<file path="config.mk">
export PLATFORM = asap7
export DESIGN_NAME = btn_debouncer_multi
export DESIGN_NICKNAME = d
export VERILOG_FILES = /design/src/rtl/btn_debouncer_multi.sv
export SDC_FILE = /design/constraint.sdc
export NUM_CORES = 1
export LEC_CHECK = 0
export ABC_AREA = 1
export BUFFER_PORTS_ARGS = -buffer_cell BUFx2_ASAP7_75t_R
export CAP_MARGIN = 0
export CORE_ASPECT_RATIO = 1.2
export CORE_MARGIN = 1
export CORE_UTILIZATION = 55
export CORNER = TC
export CTS_CLUSTER_SIZE = 28
export DETAILED_ROUTE_END_ITERATION = 10
export PLACE_DENSITY = 0.73
export SETUP_SLACK_MARGIN = 30.0
export SYNTH_ARGS = -nofsm -noshare
export SYNTH_HDL_FRONTEND = slang
export SYNTH_SLANG_ARGS = --single-unit
</file>
<file path="constraint.sdc">
# times in ps, capacitances in fF
create_clock -name clk -period 770 [get_ports clk]
set_clock_uncertainty 5 [all_clocks]
set_input_delay 0 -clock clk [delete_from_list [all_inputs] [get_ports clk]]
set_output_delay 0 -clock clk [all_outputs]
set_load 10 [all_outputs]
</file>
<file path="src/rtl/btn_debouncer_multi.sv">
// rtl/btn_debouncer_multi.sv - multi-channel button debouncer with press/release/long-press events
// Optional auto-repeat: define AUTO_REPEAT_EN to enable repeat_pulse generation.
module btn_debouncer_multi #(
    parameter int N_CH          = 4,
    parameter int STABLE_CYCLES = 1048575,
    parameter int HOLD_CYCLES   = 50000000,
    parameter int REPEAT_CYCLES = 10000000
) (
    input  logic            clk,
    input  logic            rst,
    input  logic [N_CH-1:0] btn_in,
    output logic [N_CH-1:0] btn_level,
    output logic [N_CH-1:0] press_pulse,
    output logic [N_CH-1:0] release_pulse,
    output logic [N_CH-1:0] long_pulse,
    output logic [N_CH-1:0] repeat_pulse
);

    // One shared width sized for the largest count so no counter can wrap.
    localparam int MAX_SH = (STABLE_CYCLES > HOLD_CYCLES) ? STABLE_CYCLES : HOLD_CYCLES;
    localparam int MAX_P  = (MAX_SH > REPEAT_CYCLES) ? MAX_SH : REPEAT_CYCLES;
    localparam int CW     = $clog2(MAX_P) + 1;

    localparam logic [CW-1:0] STABLE_LAST = CW'(STABLE_CYCLES - 1);
    localparam logic [CW-1:0] HOLD_LAST   = CW'(HOLD_CYCLES - 1);
    localparam logic [CW-1:0] HOLD_SAT    = CW'(HOLD_CYCLES);
    localparam logic [CW-1:0] CNT_ONE     = CW'(1);

    logic [N_CH-1:0] sync_ff1;
    logic [N_CH-1:0] sync_ff2;
    logic [CW-1:0]   stab_cnt [N_CH];
    logic [CW-1:0]   hold_cnt [N_CH];
    logic [N_CH-1:0] accept;

    // accept marks the edge on which a channel's debounced level toggles.
    always_comb begin
        accept = '0;
        for (int i = 0; i < N_CH; i++) begin
            accept[i] = (sync_ff2[i] != btn_level[i]) && (stab_cnt[i] == STABLE_LAST);
        end
    end

    always_ff @(posedge clk) begin
        if (rst) begin
            sync_ff1      <= '0;
            sync_ff2      <= '0;
            btn_level     <= '0;
            press_pulse   <= '0;
            release_pulse <= '0;
            long_pulse    <= '0;
            for (int i = 0; i < N_CH; i++) begin
                stab_cnt[i] <= '0;
                hold_cnt[i] <= '0;
            end
        end else begin
            sync_ff1 <= btn_in;
            sync_ff2 <= sync_ff1;
            for (int i = 0; i < N_CH; i++) begin
                press_pulse[i]   <= accept[i] && !btn_level[i];
                release_pulse[i] <= accept[i] && btn_level[i];

                if (accept[i]) begin
                    btn_level[i] <= ~btn_level[i];
                    stab_cnt[i]  <= '0;
                end else if (sync_ff2[i] != btn_level[i]) begin
                    stab_cnt[i] <= stab_cnt[i] + CNT_ONE;
                end else begin
                    stab_cnt[i] <= '0;
                end

                // A releasing edge clears hold progress so no long event lands on it.
                if (!btn_level[i] || accept[i]) begin
                    hold_cnt[i]   <= '0;
                    long_pulse[i] <= 1'b0;
                end else begin
                    if (hold_cnt[i] != HOLD_SAT) begin
                        hold_cnt[i] <= hold_cnt[i] + CNT_ONE;
                    end
                    long_pulse[i] <= (hold_cnt[i] == HOLD_LAST);
                end
            end
        end
    end

`ifdef AUTO_REPEAT_EN
    localparam logic [CW-1:0] REPEAT_LAST = CW'(REPEAT_CYCLES - 1);

    logic [CW-1:0] rep_cnt [N_CH];

    // Repeat phase starts from the long-press edge and runs while the hold counter is saturated.
    always_ff @(posedge clk) begin
        if (rst) begin
            repeat_pulse <= '0;
            for (int i = 0; i < N_CH; i++) begin
                rep_cnt[i] <= '0;
            end
        end else begin
            for (int i = 0; i < N_CH; i++) begin
                if (!btn_level[i] || accept[i] || hold_cnt[i] == HOLD_LAST) begin
                    rep_cnt[i]      <= '0;
                    repeat_pulse[i] <= 1'b0;
                end else if (hold_cnt[i] == HOLD_SAT) begin
                    if (rep_cnt[i] == REPEAT_LAST) begin
                        rep_cnt[i]      <= '0;
                        repeat_pulse[i] <= 1'b1;
                    end else begin
                        rep_cnt[i]      <= rep_cnt[i] + CNT_ONE;
                        repeat_pulse[i] <= 1'b0;
                    end
                end else begin
                    repeat_pulse[i] <= 1'b0;
                end
            end
        end
    end
`else
    assign repeat_pulse = '0;
`endif

endmodule

</file>
# After elaboration in Yosys (flattened, before gate mapping)
# Memory sizes are Yosys's and may differ from the RTL's.
# Index checks and enable logic that the tools add are counted.
dict set report totals {
  reg_bits 24
  ram_bits 216
  inputBits 6
  out_inout_bits 20
  wordCells 180
  mem_count 2
}
# memory depth width read_ports rd_clocked_by_memory_dff wr line
set memory_table {}
lappend memory_table {hold_cnt 4 27 4 0 4 32} ;# logic [CW-1:0] hold_cnt [N_CH];
lappend memory_table {stab_cnt 4 27 4 0 4 31} ;# logic [CW-1:0] stab_cnt [N_CH];
dict set report op_classes {
  addsub 8
  eq_ne 16
  muxes 94
  bitwise 24
  n_reduce_logical 24
}
# op n
set ops {}
lappend ops {{$mux W27} 20}
lappend ops {{$add A27 B1 Y27 const B} 8}
lappend ops {{$eq A27 B20 Y1 const B} 4}
lappend ops {{$eq A27 B26 Y1 const B} 4}
lappend ops {{$ne A27 B26 Y1 const B} 4}
lappend ops {{$mux W1} 74}
lappend ops {{$or A1 B1 Y1} 20}
lappend ops {{$logic_and A1 B1 Y1} 12}
lappend ops {{$reduce_or A2 Y1} 4}
lappend ops {{$logic_not A1 Y1} 4}
lappend ops {{$logic_or A1 B1 Y1} 4}
lappend ops {{$ne A1 B1 Y1} 4}
lappend ops {{$not A1 Y1} 4}

# Logic depth before layout (Yosys ltp)
# An unclocked memory read counts as a cell.
dict set report logic_depth {
  word_depth 9
  depth_mapped 9
  ltp_nobuf 9
}

# Least setup slack after synthesis
# OpenSTA, ideal clock, no wires.
dict set report synth_timing {
  path_type {flip-flop to flip-flop}
  startpoint {register btn_level[0]}
  endpoint {memory hold_cnt[0][3] in the netlist's numbering}
  setup_ps 20.4
  arrival_ps 279.4
  required_time_ps 744.6
  path_slack_ps 465.2
  stages_incl_launch_ff 9
  path_buffers 1
  synth_period_minus_slack_ps 304.8
  cell_sequence {DFFHQNx1 > INVx1 > OR2x2 > NAND2x1 > INVx1 > NOR2x1 > AOI21x1 > BUFx2 > AND3x1}
}
# item line
set synth_lines {}
lappend synth_lines {{start, declared} 12} ;# output logic [N_CH-1:0] btn_level,
lappend synth_lines {{start signal, assigned by index} 63} ;# btn_level[i] <= ~btn_level[i];
lappend synth_lines {{end, declared} 32}

==> results.sh <==
export IMPL_hpwl_um=1910
export IMPL_grtUsageTotal=0.0789
export IMPL_io_pins=26
export IMPL_cts_root_buf="BUFx4"
export IMPL_grt_pass1_vias=10901
export IMPL_dp_cells=1588
export IMPL_path_clk_slew_ps=15
export IMPL_ys_warn_count=1
export IMPL_rsz0062_at_grt="no"
export IMPL_hold_violations=0
export IMPL_tritoncts="done"
export IMPL_path_max_fanout=19
export IMPL_rr_startpoint="stab_cnt[2][5]$_SDFF_PP0_"
export IMPL_power_leakage_nw=164
export IMPL_final_cell_count_no_fill=1670
export IMPL_avgSynthCellArea_um2=0.128
export IMPL_gr_total_overflow=0
export IMPL_htree_levels=1
export IMPL_arrival_ps=462
export IMPL_hold_path_class="input port to flop"
export IMPL_syn_area_um2=184
export IMPL_grt_pass1_wl_um=4550
export IMPL_cts_sinks=240
export IMPL_reg2reg_depth=8
export IMPL_dieHeight_um=22.1
export IMPL_reg2reg_slack_ps=383
export IMPL_maxCapViolations=0
export IMPL_period_share=0.502
export IMPL_relSlewSlack=0.250
export IMPL_min_from="btn_in[0]"
export IMPL_worstMarginPinSlew_ps=240
export IMPL_initial_core_util=0.561
export IMPL_area_delta_synth_final_pct=7.39
export IMPL_fp_row_count=73
export IMPL_final_core_util=0.602
export IMPL_drive_gt1_frac=0.191
export IMPL_cp_required_ps=845
export IMPL_hold_path_end="sync_ff1[0]$_SDFF_PP0_"
export IMPL_syn_inst=1441
export IMPL_setup_worst_path_start_class="flop"
export IMPL_drt_total_wl_um=2640
export IMPL_nets=1509
export IMPL_ys_seq_area_frac=0.380
export IMPL_end_kind="flop"
export IMPL_yosys_register_bits=240
export IMPL_cts_path_max_buffers=3
export IMPL_port_buffers=21
export IMPL_hold_depth=8
export IMPL_drt_first_pass_iters=6
export IMPL_ys_flop_type="DFFHQNx1"
export IMPL_synth_compound_area_share=0.0793
export IMPL_grt_max_degree=30
export IMPL_r2r_end="hold_cnt[2][26]$_SDFFCE_PN0P_"
export IMPL_fmax_mhz=2590
export IMPL_core_area_um2=329
export IMPL_clk_latency_ps=100
export IMPL_critPathKind="flop to flop"
export IMPL_vdd_drop_max_mv=2.67
export IMPL_synth_xor_area_share=0.0470
export IMPL_ant_nets=0
export IMPL_yosys_area_share_adder=0
export IMPL_maxSlewViolCount=0
export IMPL_gp_congestion=0.556
export IMPL_synth_comb_area_leader="simple AND/OR/NAND/NOR gates"
export IMPL_drc=0
export IMPL_via_per_inst=6.57
export IMPL_tns_ps=0
export IMPL_cts_made_buffers=29
export IMPL_die_area_um2=413
export IMPL_cts_resized=0
export IMPL_synthSimpleGateAreaFrac=0.433
export IMPL_wire_per_inst_um=1.58
export IMPL_status="finished clean"
export IMPL_min_period_ps=387
export IMPL_first_iter_violations=197
export IMPL_p_per_area_mw_per_mm2=3500
export IMPL_finalSetupViolCount=0
export IMPL_die_x_um=18.7
export IMPL_n_antenna_cell=0
export IMPL_async_flop_share=0
export IMPL_num_vias=10980
export IMPL_synth_cell_types=35
-- cells in the final DEF, fill, tap and decap left out, types with 14 or more instances in the layout --
master,Yosys,routed
AOI21x1,48,48
NOR2x1,229,229
OAI21x1,28,28
NOR3x1,59,59
AND4x1,37,37
NAND2x1,146,146
BUFx8,0,26
OA21x2,17,17
INVx1,199,199
NAND3x1,41,41
DFFHQNx1,240,240
BUFx2,13,59
OR3x1,14,14
AND3x1,136,136
XOR2x2,41,41
AND2x2,69,69
AO21x1,32,32
-- worst max-delay path, stage by stage (launching register included) --
cell      delay (ps)
DFFHQNx1          64
NOR2x1            22
NAND2x1           21
INVx1             19
NAND3x1           20
NOR2x1            17
AOI21x1           64
INVx1             99
AOI21x1           31
-- what timing repair did --
action                                  in CTS  in global routing
hold buffers                                29                  1
hold endpoints to repair                    55                  1
setup buffers                                0                  0
endpoints found under the setup margin       0                  0
-- stage by stage --
| stage | cell area, µm² | power, mW | setup slack, ps | hold slack [ps] |
|---|---|---|---|---|
| 2_1_floorplan | 185 | 0.391 | 465 | 2.06 |
| 3_3_place_gp | 188 | 0.391 | 395 | 21.0 |
| 3_5_place_dp | 188 | 0.391 | 390 | 20.5 |
| 4_1_cts | 198 | 0.699 | 382 | 1.45 |
| 5_1_grt | 198 | 0.711 | 358 | 12.7 |
| 6_report | 198 | 0.694 | 383 | 18.9 |
-- registers in the layout (all words and copies together) (netlist names) --
name / cells
sync_ff1: 4
stab_cnt: 108
press_pulse: 4
long_pulse: 4
release_pulse: 4
sync_ff2: 4
hold_cnt: 108
btn_level: 4
-- synthesized netlist by cell type, types with 4 or more instances --
library cell  count  area share
DFFHQNx1        240        0.38
NOR2x1          229        0.11
INVx1           199       0.047
NAND2x1         146       0.069
AND3x1          136       0.065
AND2x2           69       0.033
NOR3x1           59       0.051
AOI21x1          48       0.030
NAND3x1          41       0.036
XOR2x2           41       0.036
AND4x1           37       0.020
AO21x1           32       0.015
OAI21x1          28       0.018
OA21x2           17      0.0094
OR3x1            14      0.0066
BUFx2            13      0.0051
NOR2x2           13       0.010
XNOR2x2          13       0.011
OR2x2             9      0.0043
OR4x1             9      0.0050
NAND2x2           8      0.0063
AOI211x1          7      0.0066
BUFx3             7      0.0033
AND4x2            6      0.0038
NOR3x2            4      0.0063
-- cell type report --
cell class              count  area, µm²
inverters                 202       8.97
well taps                 146       4.26
fillers                  1742        131
multi-input cells         974        103
repair buffers             52       3.81
tie cells                   4      0.175
clock inverters             1     0.0729
clock buffers              51       7.60
flip-flops and latches    240       70.0
-- cell families after synthesis --
group,after synthesis
other,1
AO/OA/AOI/OAI,132
AND/OR/NAND/NOR,788
XOR/XNOR,54
flip-flops,240
buffers and inverters,226
-- report_power, final --
| group | internal (mW) | switching, mW |
|---|---|---|
| sequential | 0.371 | 0.000670 |
| clock | 0.182 | 0.130 |
| combinational | 0.00363 | 0.00624 |
-- worst max path at each step --
stage / start / end / slack (ps)
finish: stab_cnt[2][5]$_SDFF_PP0_ / hold_cnt[2][26]$_SDFFCE_PN0P_ / 383
global route: stab_cnt[2][1]$_SDFF_PP0_ / hold_cnt[2][26]$_SDFFCE_PN0P_ / 358
CTS: stab_cnt[2][5]$_SDFF_PP0_ / hold_cnt[2][26]$_SDFFCE_PN0P_ / 382
detailed placement: stab_cnt[2][1]$_SDFF_PP0_ / hold_cnt[2][26]$_SDFFCE_PN0P_ / 390
global placement: stab_cnt[2][1]$_SDFF_PP0_ / hold_cnt[2][26]$_SDFFCE_PN0P_ / 395
floorplan: btn_level[0]$_SDFFE_PP0P_ / hold_cnt[0][3]$_SDFFCE_PN0P_ / 465
-- routing by layer --
| metal | vias up | track usage | wire (µm) | part of all wire |
|---|---|---|---|---|
| M4 | 50 | 0.0139 | 122 | 0.046 |
| M3 | 256 | 0.175 | 1380 | 0.52 |
| M5 | 0 | 0.0141 | 54 | 0.020 |
| M2 | 5934 | 0.177 | 1080 | 0.41 |
| M7 | - | 0 | 0 | 0 |
| M1 | 4740 | - | - | - |
| M6 | 0 | 0 | 0 | 0 |
Note: power is estimated with default switching activity, not from simulation.
